--- src/rtl/datagram_serializer_pkg.sv ---
// Shared link constants and state types for the datagram serializer and its 8N1 byte transmitter.
// The optional checksum trailer is controlled by the DATAGRAM_CHECKSUM_EN macro in datagram_serializer.sv.
package datagram_serializer_pkg;

   localparam int         MESSAGE_SIZE      = 16;
   localparam int         LINK_CLKS_PER_BIT = 868;   // 100 MHz / 115200 baud
   localparam logic [7:0] LINK_SYNC_BYTE    = 8'hA5;

   // Bit-level states of the 8N1 shifter.
   typedef enum logic [1:0] {
      TX_IDLE,
      TX_START,
      TX_DATA,
      TX_STOP
   } LinkTxState;

   // Frame-level states; the one-cycle DONE phase is the final stop-bit cycle of the last byte.
   typedef enum logic {
      FR_IDLE,
      FR_SEND
   } FrameState;

   function automatic int frame_byte_count(input int nbytes, input int ck);
      return nbytes + 1 + ck;
   endfunction

endpackage

--- src/rtl/datagram_serializer_uart_transmitter.sv ---
// Byte-level 8N1 shifter: start bit, 8 data bits LSB-first, stop bit, each CLKS_PER_BIT cycles.
// ready is high when idle and in the final stop-bit cycle, so bytes can be chained with no gap.
module uart_transmitter
   import datagram_serializer_pkg::*;
#(
   parameter int CLKS_PER_BIT = LINK_CLKS_PER_BIT
) (
   input  logic       clk,
   input  logic       rst,
   input  logic       start,
   input  logic [7:0] data,
   output logic       ready,
   output logic       TxD
);

   localparam int BW = (CLKS_PER_BIT > 1) ? $clog2(CLKS_PER_BIT) : 1;

   LinkTxState      state_reg, state_next;
   logic [BW-1:0]   baud_reg, baud_next;
   logic [2:0]      bit_reg, bit_next;
   logic [7:0]      shift_reg, shift_next;
   logic            txd_reg, txd_next;
   logic            baud_last;

   assign baud_last = (baud_reg == BW'(CLKS_PER_BIT - 1));
   assign ready     = (state_reg == TX_IDLE) || ((state_reg == TX_STOP) && baud_last);
   assign TxD       = txd_reg;

   always_ff @(posedge clk or negedge rst) begin
      if (!rst) begin
         state_reg <= TX_IDLE;
         baud_reg  <= '0;
         bit_reg   <= '0;
         shift_reg <= '0;
         txd_reg   <= 1'b1;
      end else begin
         state_reg <= state_next;
         baud_reg  <= baud_next;
         bit_reg   <= bit_next;
         shift_reg <= shift_next;
         txd_reg   <= txd_next;
      end
   end

   always_comb begin
      state_next = state_reg;
      baud_next  = baud_reg;
      bit_next   = bit_reg;
      shift_next = shift_reg;
      txd_next   = txd_reg;

      case (state_reg)
         TX_IDLE: begin
            txd_next = 1'b1;
         end
         TX_START: begin
            if (baud_last) begin
               baud_next  = '0;
               bit_next   = '0;
               txd_next   = shift_reg[0];
               state_next = TX_DATA;
            end else begin
               baud_next = baud_reg + BW'(1);
            end
         end
         TX_DATA: begin
            if (baud_last) begin
               baud_next = '0;
               if (bit_reg == 3'd7) begin
                  txd_next   = 1'b1;
                  state_next = TX_STOP;
               end else begin
                  bit_next   = bit_reg + 3'd1;
                  shift_next = {1'b0, shift_reg[7:1]};
                  txd_next   = shift_reg[1];
               end
            end else begin
               baud_next = baud_reg + BW'(1);
            end
         end
         TX_STOP: begin
            if (baud_last) begin
               baud_next  = '0;
               state_next = TX_IDLE;
            end else begin
               baud_next = baud_reg + BW'(1);
            end
         end
         default: begin
            state_next = TX_IDLE;
            txd_next   = 1'b1;
         end
      endcase

      // A new byte in the last stop cycle starts its start bit on the very next edge.
      if (start && ready) begin
         state_next = TX_START;
         baud_next  = '0;
         bit_next   = '0;
         shift_next = data;
         txd_next   = 1'b0;
      end
   end

endmodule

--- src/rtl/datagram_serializer.sv ---
// Snapshots a datagram on send and streams SYNC, payload bytes LSB-first and, when DATAGRAM_CHECKSUM_EN
// is defined, a trailing mod-256 payload sum, as back-to-back 8N1 bytes. Also counts rejected sends.
module datagram_serializer
   import datagram_serializer_pkg::*;
#(
   parameter int         MSG_BITS     = MESSAGE_SIZE,
   parameter int         CLKS_PER_BIT = LINK_CLKS_PER_BIT,
   parameter logic [7:0] SYNC_BYTE    = LINK_SYNC_BYTE
) (
   input  logic                clk,
   input  logic                rst,
   input  logic [MSG_BITS-1:0] datagram,
   input  logic                send,
   output logic                busy,
   output logic                frame_done,
   output logic [7:0]          overrun_cnt,
   output logic                TxD
);

   localparam int NBYTES = (MSG_BITS + 7) / 8;
   localparam int SNAP_W = NBYTES * 8;
`ifdef DATAGRAM_CHECKSUM_EN
   localparam int CK = 1;
`else
   localparam int CK = 0;
`endif
   localparam int NTOT = frame_byte_count(NBYTES, CK);
   localparam int BIW  = $clog2(NBYTES + 3);

   FrameState        state_reg, state_next;
   logic [SNAP_W-1:0] snap_reg, snap_next;
   logic [BIW-1:0]   byte_idx_reg, byte_idx_next;
   logic [7:0]       overrun_reg, overrun_next;
`ifdef DATAGRAM_CHECKSUM_EN
   logic [7:0]       csum_reg, csum_next;
`endif
   logic [7:0]       payload_byte [NBYTES];
   logic [7:0]       pay_sel;
   logic [BIW-1:0]   pidx;
   logic             tx_start, tx_ready, all_sent, accept;
   logic [7:0]       tx_data;

   genvar gi;
   generate
      for (gi = 0; gi < NBYTES; gi++) begin : g_payload
         assign payload_byte[gi] = snap_reg[gi*8 +: 8];
      end
   endgenerate

   // byte_idx counts bytes handed to the shifter; SYNC is byte 0.
   assign pidx        = byte_idx_reg - BIW'(1);
   assign all_sent    = (byte_idx_reg == BIW'(NTOT));
   assign frame_done  = (state_reg == FR_SEND) && all_sent && tx_ready;
   assign busy        = (state_reg == FR_SEND) && !frame_done;
   assign accept      = send && !busy;
   assign overrun_cnt = overrun_reg;

   always_comb begin
      pay_sel = '0;
      for (int i = 0; i < NBYTES; i++) begin
         if (pidx == BIW'(i)) pay_sel = payload_byte[i];
      end
   end

   always_ff @(posedge clk or negedge rst) begin
      if (!rst) begin
         state_reg    <= FR_IDLE;
         snap_reg     <= '0;
         byte_idx_reg <= '0;
         overrun_reg  <= '0;
`ifdef DATAGRAM_CHECKSUM_EN
         csum_reg     <= '0;
`endif
      end else begin
         state_reg    <= state_next;
         snap_reg     <= snap_next;
         byte_idx_reg <= byte_idx_next;
         overrun_reg  <= overrun_next;
`ifdef DATAGRAM_CHECKSUM_EN
         csum_reg     <= csum_next;
`endif
      end
   end

   always_comb begin
      state_next    = state_reg;
      snap_next     = snap_reg;
      byte_idx_next = byte_idx_reg;
      overrun_next  = overrun_reg;
`ifdef DATAGRAM_CHECKSUM_EN
      csum_next     = csum_reg;
`endif
      tx_start      = 1'b0;
      tx_data       = SYNC_BYTE;

      case (state_reg)
         FR_IDLE: begin
         end
         FR_SEND: begin
            if (tx_ready && !all_sent) begin
               tx_start      = 1'b1;
               byte_idx_next = byte_idx_reg + BIW'(1);
`ifdef DATAGRAM_CHECKSUM_EN
               if (byte_idx_reg == BIW'(NBYTES + 1)) begin
                  tx_data = csum_reg;
               end else begin
                  tx_data   = pay_sel;
                  csum_next = csum_reg + pay_sel;
               end
`else
               tx_data = pay_sel;
`endif
            end else if (frame_done) begin
               state_next = FR_IDLE;
            end
         end
         default: state_next = FR_IDLE;
      endcase

      // Accepting in the DONE cycle chains the next frame with no idle bit.
      if (accept) begin
         state_next    = FR_SEND;
         snap_next     = SNAP_W'(datagram);
         byte_idx_next = BIW'(1);
`ifdef DATAGRAM_CHECKSUM_EN
         csum_next     = '0;
`endif
         tx_start      = 1'b1;
         tx_data       = SYNC_BYTE;
      end

      if (send && busy && (overrun_reg != 8'hFF)) overrun_next = overrun_reg + 8'd1;
   end

   uart_transmitter #(
      .CLKS_PER_BIT(CLKS_PER_BIT)
   ) u_tx (
      .clk  (clk),
      .rst  (rst),
      .start(tx_start),
      .data (tx_data),
      .ready(tx_ready),
      .TxD  (TxD)
   );

endmodule
--- config.mk ---
export PLATFORM = ihp-sg13g2
export DESIGN_NAME = datagram_serializer
export DESIGN_NICKNAME = d
export VERILOG_FILES = /design/src/rtl/datagram_serializer_pkg.sv /design/src/rtl/datagram_serializer_uart_transmitter.sv /design/src/rtl/datagram_serializer.sv
export SDC_FILE = /design/constraint.sdc
export NUM_CORES = 1
export LEC_CHECK = 0
export ABC_AREA = 1
export BUFFER_PORTS_ARGS = -buffer_cell sg13g2_buf_2
export CORE_ASPECT_RATIO = 0.9
export CORE_UTILIZATION = 52
export DETAILED_ROUTE_END_ITERATION = 7
export GPL_TIMING_DRIVEN = 0
export PLACE_DENSITY = 0.77
export SYNTH_ARGS = -nofsm -noshare
export SYNTH_HDL_FRONTEND = slang
export SYNTH_SLANG_ARGS = --single-unit
--- constraint.sdc ---
create_clock -name clk -period 1.37 [get_ports clk]
set_input_delay 0.274 -clock clk [delete_from_list [all_inputs] [get_ports clk]]
set_output_delay 0.274 -clock clk [all_outputs]
set_load 0.01 [all_outputs]
=== After elaboration in Yosys (flattened, before gate mapping) ===
Index checks and enable logic that the tools add are counted.

* Bits in registers: 52
* Bits of input ports: 19

* $add $sub $neg: 5
* Equal/unequal tests: 14
* Multiplexer cells: 38
* Reduce and logical (&&, ||, !) cells: 29

{| class="wikitable"
|+ Operators by type and width
! kind !! number
|-
| $mux W8 || 9
|-
| $mux W10 || 3
|-
| $mux W3 || 7
|-
| $mux W1 || 11
|-
| $add A10 B1 Y10 const B || 1
|-
| $eq A10 B10 Y1 const B || 1
|-
| $mux W2 || 5
|-
| $reduce_bool A2 Y1 || 5
|-
| $logic_and A1 B1 Y1 || 9
|-
| $ne A3 B1 Y1 const B || 3
|-
| $add A8 B1 Y8 const B || 1
|-
| $ne A8 B8 Y1 const B || 1
|-
| $reduce_bool A4 Y1 || 2
|-
| $add A3 B1 Y3 const B || 2
|-
| $pmux W2 S3 || 1
|-
| $pmux W3 S2 || 1
|-
| $reduce_and A3 Y1 || 2
|-
| $reduce_and A5 Y1 || 1
|-
| $eq A2 B2 Y1 const B || 2
|-
| $reduce_and A4 Y1 || 1
|-
| $eq A3 B1 Y1 const B || 1
|-
| $eq A3 B2 Y1 const B || 1
|-
| $eq A3 B3 Y1 const B || 1
|-
| $logic_not A1 Y1 || 3
|-
| other kinds (12) || 12
|}

=== Longest topological paths before layout ===
Gate-level depths: netlist of the first run.

* Depth after elaboration: 12
* Mapped depth: 14

=== Cells and area by module ===
A second synthesis of the first run with hierarchy kept.

* Cells, all modules: 329
* Area, all modules: 4,851.5 µm²

{| class="wikitable"
|+ Modules (own cells, without submodules)
! module !! instances !! cells each !! area each (µm²)
|-
| datagram_serializer || 1 || 170 || 2,541.8
|-
| uart_transmitter || 1 || 159 || 2,309.7
|}

=== Least setup slack after synthesis of the first run ===
No wires, ideal clock.

* Path kind: flip-flop to flip-flop
* From: reg u_tx.baud_reg[7]
* To: reg u_tx.baud_reg[8]
* Library setup time: 121 ps
* Arrival time: 1,207 ps
* Required time: 1,249 ps
* Path slack: 41 ps
* Stages on the path, launching flop included: 13
* Path buffers: 1
* Clock period less this slack: 1,329 ps
* Path through: dfrbpq_1 inv_4 nand2_2 nor3_2 nand3_1 nand2_2 a21oi_2 nor2_2 buf_8 nor3_2 nor2_2 nor2_2 nor2b_1

* Word-level cells in the longest chain between the ends: 11
* Elaborated cells on any way between the ends: 18
* Those cells by class: 1 x add/sub; 1 x eq/ne; 6 x mux; 10 x reduce/logical

{| class="wikitable"
|+ Ends and longest elaborated chain
! what !! RTL line !! source
|-
| from (decl) || datagram_serializer_uart_transmitter.sv:19 || <nowiki>logic [BW-1:0] baud_reg, baud_next;</nowiki>
|-
| from (signal assigned) || datagram_serializer_uart_transmitter.sv:38 || <nowiki>baud_reg <= baud_next;</nowiki>
|-
| $eq A10 B10 Y1 * || datagram_serializer_uart_transmitter.sv:25 || <nowiki>assign baud_last = (baud_reg == BW'(CLKS_PER_BIT - 1));</nowiki>
|-
| $logic_and A1 B1 Y1 * || datagram_serializer_uart_transmitter.sv:26 || <nowiki>assign ready = (state_reg == TX_IDLE) || ((state_reg == TX_STOP) && baud_last);</nowiki>
|-
| $logic_or A1 B1 Y1 * || datagram_serializer_uart_transmitter.sv:26 ||
|-
| $logic_and A1 B1 Y1 * || datagram_serializer.sv:53 || <nowiki>assign frame_done = (state_reg == FR_SEND) && all_sent && tx_ready;</nowiki>
|-
| $logic_not A1 Y1 * || datagram_serializer.sv:54 || <nowiki>assign busy = (state_reg == FR_SEND) && !frame_done;</nowiki>
|-
| $logic_and A1 B1 Y1 * || datagram_serializer.sv:54 ||
|-
| named net busy || datagram_serializer.sv:14 || <nowiki>output logic busy,</nowiki>
|-
| $logic_not A1 Y1 * || datagram_serializer.sv:55 || <nowiki>assign accept = send && !busy;</nowiki>
|-
| $logic_and A1 B1 Y1 * || datagram_serializer.sv:55 ||
|-
| $mux W1 * || datagram_serializer.sv:121 || <nowiki>if (accept) begin</nowiki>
|-
| $logic_and A1 B1 Y1 * || datagram_serializer_uart_transmitter.sv:96 || <nowiki>if (start && ready) begin</nowiki>
|-
| $mux W10 or $reduce_bool A2 Y1 (tied branches) || n/a ||
|}

Mark *: on every way through the listed nets, which the timed path passes. The rest lies on a longest branch. The select of a mux whose other input is x is not followed.
A chain may end at the register's enable or synchronous reset.

=== Worst setup path in the final report of the first run ===
* From: reg u_tx.baud_reg[8]
* To: reg u_tx.shift_reg[4]

* Word-level cells in the longest chain between the ends: 12
* Elaborated cells on any way between the ends: 21
* Those cells by class: 2 x eq/ne; 7 x mux; 12 x reduce/logical

{| class="wikitable"
|+ Ends and longest elaborated chain
! what !! RTL line !! source
|-
| $eq A10 B10 Y1 * || datagram_serializer_uart_transmitter.sv:25 ||
|-
| $logic_and A1 B1 Y1 || datagram_serializer_uart_transmitter.sv:26 ||
|-
| $logic_or A1 B1 Y1 || datagram_serializer_uart_transmitter.sv:26 ||
|-
| $logic_and A1 B1 Y1 || datagram_serializer.sv:53 ||
|-
| $logic_not A1 Y1 || datagram_serializer.sv:54 ||
|-
| $logic_and A1 B1 Y1 || datagram_serializer.sv:54 ||
|-
| $logic_not A1 Y1 || datagram_serializer.sv:55 ||
|-
| $logic_and A1 B1 Y1 || datagram_serializer.sv:55 ||
|-
| $mux W1 || datagram_serializer.sv:121 ||
|-
| $logic_and A1 B1 Y1 || datagram_serializer_uart_transmitter.sv:96 ||
|-
| $ne A2 B2 Y1 (no source line) or $reduce_bool A2 Y1 (tied branches) || n/a ||
|-
| $reduce_and A3 Y1 (no source line) || n/a ||
|-
| to (signal assigned) || datagram_serializer_uart_transmitter.sv:40 || <nowiki>shift_reg <= shift_next;</nowiki>
|-
| to (decl) || datagram_serializer_uart_transmitter.sv:21 || <nowiki>logic [7:0] shift_reg, shift_next;</nowiki>
|}

Mark *: on every way between the ends. The rest lies on a longest branch, timed or not.

==> results of run 1 <==
[worst register-to-register path: cells and delay by family, from the launching register on]
| family | cells | stage delay (ns) |
|---|---|---|
| flops | 1 | 0.21 |
| simple gates | 11 | 0.92 |
| buf+inv | 2 | 0.21 |
[placed cells by master, fill, tap and decap left out, types with 2 or more instances in the layout]
cell and instances:
buf_8 7, buf_2 35, a22oi_1 6, mux2_1 16, nand2_1 17, nand2_2 26
nor2b_1 4, nor2_2 14, nor3_2 8, xnor2_1 5, o21ai_1 15, dfrbpq_1 43
nand2b_1 9, nor2_1 21, nor3_1 8, buf_4 9, buf_16 2, a21oi_1 15
dfrbpq_2 9, buf_1 39, inv_4 3, inv_1 26, a21oi_2 6, nand3_1 6
a221oi_1 4
[layer usage]
metal   up-vias  routed length (µm)  track usage, %
Metal5        -                   0               0
Metal4        0                 219           0.167
Metal3       46                3550            11.2
Metal2      931                4360            16.1
Metal1     1112                   -               -
[path summary, 6_finish.rpt]
kind                                  startpoint                 to  slack (ns)  cells after the start
min in group asynchronous                    rst  u_tx.shift_reg[6]        0.51                      3
max in group asynchronous                    rst        snap_reg[7]        0.47                      4
worst max register to register  u_tx.baud_reg[8]  u_tx.shift_reg[4]       -0.08                     13
worst min-delay path                        send     overrun_cnt[7]        0.23                      3
worst min register to register    overrun_cnt[4]     overrun_cnt[4]        0.30                      1
worst max-delay path            u_tx.baud_reg[8]  u_tx.shift_reg[4]       -0.08                     13
[cell type report]
cell class              count  area, µm²  share of cell area [%]
flip-flops and latches     52       2560                    44.9
multi-input cells         184       1980                    34.7
repair buffers             80        786                    13.7
inverters                  26        160                    2.79
clock buffers               9        131                    2.29
plain buffers               3       70.8                    1.24
clock inverters             4       21.8                   0.381
[cells by family (layout without fill, tap and decap cells)]
family                    Yosys count  count (layout)  synth area share, %
xor gates and xnor gates            6               6                 1.90
AOI/OAI and AO/OA                  46              46                 10.0
muxes                              16              16                 6.33
DFF                                52              52                 55.6
and+or+nand+nor                   116             116                 21.6
buffers and inverters              29             122                 4.51
[per-stage QoR]
step	TNS, ns	hold slack (ns)	std cells	power [mW]
3_5_place_dp	-12.69	0.280	308	4.42
5_1_grt	-4.44	0.208	358	5.59
2_1_floorplan	0	0.266	265	4.04
6_report	-1.29	0.229	358	5.31
3_3_place_gp	-3.56	0.276	294	4.35
4_1_cts	-0.164	0.218	350	5.12
[power by group]
part | switching (mW) | internal, mW | total (mW)
logic | 0.742 | 0.722 | 1.46
registers | 0.306 | 2.97 | 3.28
clock network | 0.321 | 0.251 | 0.572
[timing repair]
action / 4_1_cts / 5_1_grt
setup buffers: 30 / 11
pin swaps: 12 / 20
resized for setup: 33 / 40
endpoints found under the setup margin: 42 / 46
==> impl_metrics.toml, run 1 <==
[status]
status = "complete, but fails checks"
violations = "setup timing"

[setup_path]
path_buf_inv = 2
criticalPathCategory = "register to register"
cp-end-kind = "register"
required_ns = 1.48
cp-start-kind = "register"
cp_data_arrival_time_ns = 1.56
cp_top_family = "simple AND/OR/NAND/NOR gates"
cp_slowest_cell = "dfrbpq_2"
cp_cell_sequence = "nand2_2, nor3_2, nand3_1, nand2_2, nand2_2, nor2_2, buf_2, nor2_2, buf_1, nor2b_2, nor2_2, nand2_1, nand2_1"
path_max_fanout = 5
max_stage_delay_ns = 0.21

[drt]
wirelength_um = 8130
first_pass_iters = 4
viasPerCell = 5.84
drt_iter0_markers = 84
wl_per_cell_um = 22.7
via_count = 2089
drcViolationCount = 0
final_antenna_net_count = 0

[layout]
final_layout_size_suffix_gt1_share_pct = 33.8
largest_reg_flops = 16
nets = 375
finalInstanceArea_um2 = 5720
area_delta_synth_final_pct = 24.7
fillers = 400
antenna_cells = 0
utilization_pct = 66.8

[power]
vdd_drop_max_uv = 7150
leakage_nw = 219
p_per_area_nw_per_um2 = 930

[timing]
skew_ns = 0.00918
finalWorstSetupSlack_ns = -0.0798
hold_viol = 0
report.final.slew_viol_count = 0
maxSlewHeadroom_pct = 79.0
timing.fmax_ghz = 0.690
rsz0062_at_grt = "yes"
fin_crit_ns = 1.45
setup_viol = 26
period_share_pct = 106
drv_fanout = 0
tightestPinTransition_ns = 0.526

[logic_synthesis]
synth_nets = 284
yosysWarnings = 1
synth-seq-cells = 52
syn_area_um2 = 4580
synthCells = 265
synthTopCellsByCount = "52 x dfrbpq_1, 35 x nand2_1, 29 x nor2_1"
ys.flop_type = "dfrbpq_1"
yosysSeqAreaShare_pct = 55.6
netlist-cell-type-count = 27
synth.most_common_cell = "dfrbpq_1"
avgSynthCellArea_um2 = 17.3
netlist.area_leader.share_pct = 55.6
yosys-top-cells-area = "dfrbpq_1 56%, mux2_1 6.3%, nand2_1 5.5%"
yosysTopAreaCell = "dfrbpq_1"

[floorplan]
die_height_um = 124
fp-row-count = 23
coreArea_um2 = 8550
dieWidth_um = 134
start_util_pct = 53.6
num_tap_cells = 0
dieArea_um2 = 16600
ios = 30

[cts]
cts_max_level = 3
clock_latency_ns = 0.23
clock-sinks = 52
cts_hold_buffers = 0
cts_buffer_depth = 2
path_clk_slew_ns = 0.05
cts_root_buffer = "buf_4"
cts_tree = "built"
cts-buffers-inserted = 9

[min_path]
hold_class = "input port to register"

[grt]
grt_pass1_wl_um = 12800
antenna_found_initial = 0
grt.total_usage_pct = 6.74
grt_max_degree = 9
grt_pass1_vias = 2164
grt.overflow.total = 0

[place]
port_buffers = 29
place_area_um2 = 4950
place_ws_ns = -0.508
place.gp.congestion = 0.480
dpl.hpwl_um = 5480

[run]
maxCapViolations = 0
Power figures use the tool's default switching activity.
==> inputs of run 2 (changes only) <==
--- a/config.mk
+++ b/config.mk
@@ -12,6 +12,7 @@
 export DETAILED_ROUTE_END_ITERATION = 7
 export GPL_TIMING_DRIVEN = 0
 export PLACE_DENSITY = 0.77
+export SETUP_SLACK_MARGIN = 0.5
 export SYNTH_ARGS = -nofsm -noshare
 export SYNTH_HDL_FRONTEND = slang
 export SYNTH_SLANG_ARGS = --single-unit
==> run 2 against run 1 <==
  * The flow still finishes with violations (setup timing)
  * Sequential power is essentially flat
  * Highest routed layer unchanged
  * Flip-flop and latch count is the same
  * Clock power is 7.2% higher
  * Fmax decreased by 9.1%
==> impl_metrics.toml, run 2 (synthesized netlist as in run 1, its figures left out) <==
[layout]
final_cell_mix = "59 x buf_1, 44 x buf_2, 39 x dfrbpq_1"
fillers = 338
nets = 410
largest_reg_flops = 16
antenna_cells = 0
final_common_cell = "buf_1"
final_layout_size_suffix_gt1_share_pct = 39.4
area_delta_synth_final_pct = 36.8

[drt]
via_count = 2327
first_pass_iters = 4
final_antenna_net_count = 0
viasPerCell = 5.88
wirelength_um = 9960
drt_iter0_markers = 160
drcViolationCount = 0
wl_per_cell_um = 25.1

[grt]
grt_use_metal3_pct = 11.1
grt.overflow.total = 0
grt_max_degree = 9
use_metal2_pct = 21.2
grt.busiest_layer = "Metal2"
grt_pass1_vias = 2289
grt.total_usage_pct = 7.85
metal4_usage_pct = 0.223
grt_pass1_wl_um = 14600
antenna_found_initial = 0

[timing]
maxSlewHeadroom_pct = 79.9
tightestPinTransition_ns = 0.504
skew_ns = 0.00701
hold_slack_ns = 0.221
finalWorstSetupSlack_ns = -0.226
fin_crit_ns = 1.60
period_share_pct = 116
report.final.slew_viol_count = 0
rsz0062_at_grt = "yes"
timing.fmax_ghz = 0.627
setup_viol = 43
hold_viol = 0
drv_fanout = 0

[min_path]
whs_endpoint = "snap_reg[12]"
hold_depth = 2
worstHoldStart = "datagram[12]"
hold_class = "input port to register"

[cts]
cts_buffer_depth = 2
cts_tree = "built"
clock_latency_ns = 0.24
cts-buffers-inserted = 9
clock-sinks = 52
path_clk_slew_ns = 0.05
cts_root_buffer = "buf_4"
cts_max_level = 3
cts_hold_buffers = 0

[floorplan]
die_height_um = 124
num_tap_cells = 0
dieArea_um2 = 16600
coreArea_um2 = 8550
start_util_pct = 53.6
ios = 30
dieWidth_um = 134
fp-row-count = 23

[setup_path]
cp-start-kind = "register"
path_max_fanout = 3
criticalPathCategory = "register to register"
reg2reg_from = "u_tx.baud_reg[5]"
required_ns = 1.49
cp_data_arrival_time_ns = 1.72
rr_endpoint = "byte_idx_reg[0]"
r2r_cells = 14
cp-end-kind = "register"
r2r_slack_ns = -0.23

[place]
port_buffers = 29
place_ws_ns = -0.537
place.gp.congestion = 0.487
dpl.hpwl_um = 5740

[power]
p_per_area_nw_per_um2 = 893
leakage_nw = 202
vdd_drop_max_uv = 9910

[run]
maxCapViolations = 0

[status]
violations = "setup timing"
status = "complete, but fails checks"
-- run 2: cell count changes in the layout (fill, tap and decap cells not counted), sizes merged --
cell | previous run | this run
buf | 92 | 130
-- run 2: timing repair --
| item | CTS | global route |
|---|---|---|
| hold endpoints to repair | 0 | 0 |
| setup buffers | 51 | 22 |
| setup endpoints to repair | 70 | 63 |
| pin swaps | 14 | 22 |
| resized for setup | 56 | 44 |
-- run 2: critical path: stages, from the launching register on --
cell	delay, ns
dfrbpq_2	0.20
nand2_1	0.08
nor3_2	0.12
nand3_1	0.12
nand2_2	0.08
a21oi_2	0.08
buf_2	0.11
o21ai_1	0.16
buf_1	0.12
buf_1	0.07
buf_2	0.08
buf_2	0.07
buf_1	0.06
buf_1	0.07
o21ai_1	0.06
-- run 2: metrics by stage --
step / TNS, ns / instance area [µm²] / cells / power, mW / util (%)
after floorplan: 0 / 4620 / 265 / 4.07 / -
after CTS: -1.10 / 5910 / 374 / 5.32 / 69.1
after detailed placement: -11.24 / 4980 / 307 / 4.46 / 58.2
final: -5.17 / 6270 / 396 / 5.60 / 73.3
after global placement: -2.93 / 4890 / 294 / 4.38 / 57.1
after global routing: -10.38 / 6270 / 396 / 5.89 / 73.3
-- run 2: layout make-up --
| type | count | area (µm²) | share of cell area [%] |
|---|---|---|---|
| Timing Repair Buffer | 115 | 1240 | 19.7 |
| Multi-Input combinational cell | 184 | 2030 | 32.4 |
| Buffer | 3 | 92.5 | 1.47 |
| Clock inverter | 4 | 21.8 | 0.347 |
| Inverter | 26 | 167 | 2.66 |
| Sequential cell | 52 | 2570 | 41.0 |
| Clock buffer | 12 | 152 | 2.43 |
-- run 2: worst max path at each step --
stage / startpoint / end / slack, ns / depth (start not counted)
final: u_tx.baud_reg[5] / byte_idx_reg[0] / -0.23 / 14
after global routing: u_tx.baud_reg[4] / byte_idx_reg[2] / -0.34 / 17
after CTS: u_tx.baud_reg[4] / byte_idx_reg[0] / -0.10 / 15
after detailed placement: u_tx.baud_reg[8] / snap_reg[8] / -0.54 / 11
after global placement: u_tx.baud_reg[7] / u_tx.baud_reg[8] / -0.14 / 12
after floorplan: u_tx.baud_reg[7] / u_tx.baud_reg[8] / 0.07 / 12
-- run 2: power breakdown --
group          total (mW)  switching, mW  internal, mW
combinational        1.69          0.837         0.849
sequential           3.30          0.321          2.98
clock               0.613          0.338         0.276
-- run 2: metal layers --
layer | wire length (µm) | share of wire (%)
Metal5 | 0 | 0
Metal4 | 558 | 5.6
Metal2 | 5480 | 55
Metal3 | 3920 | 39
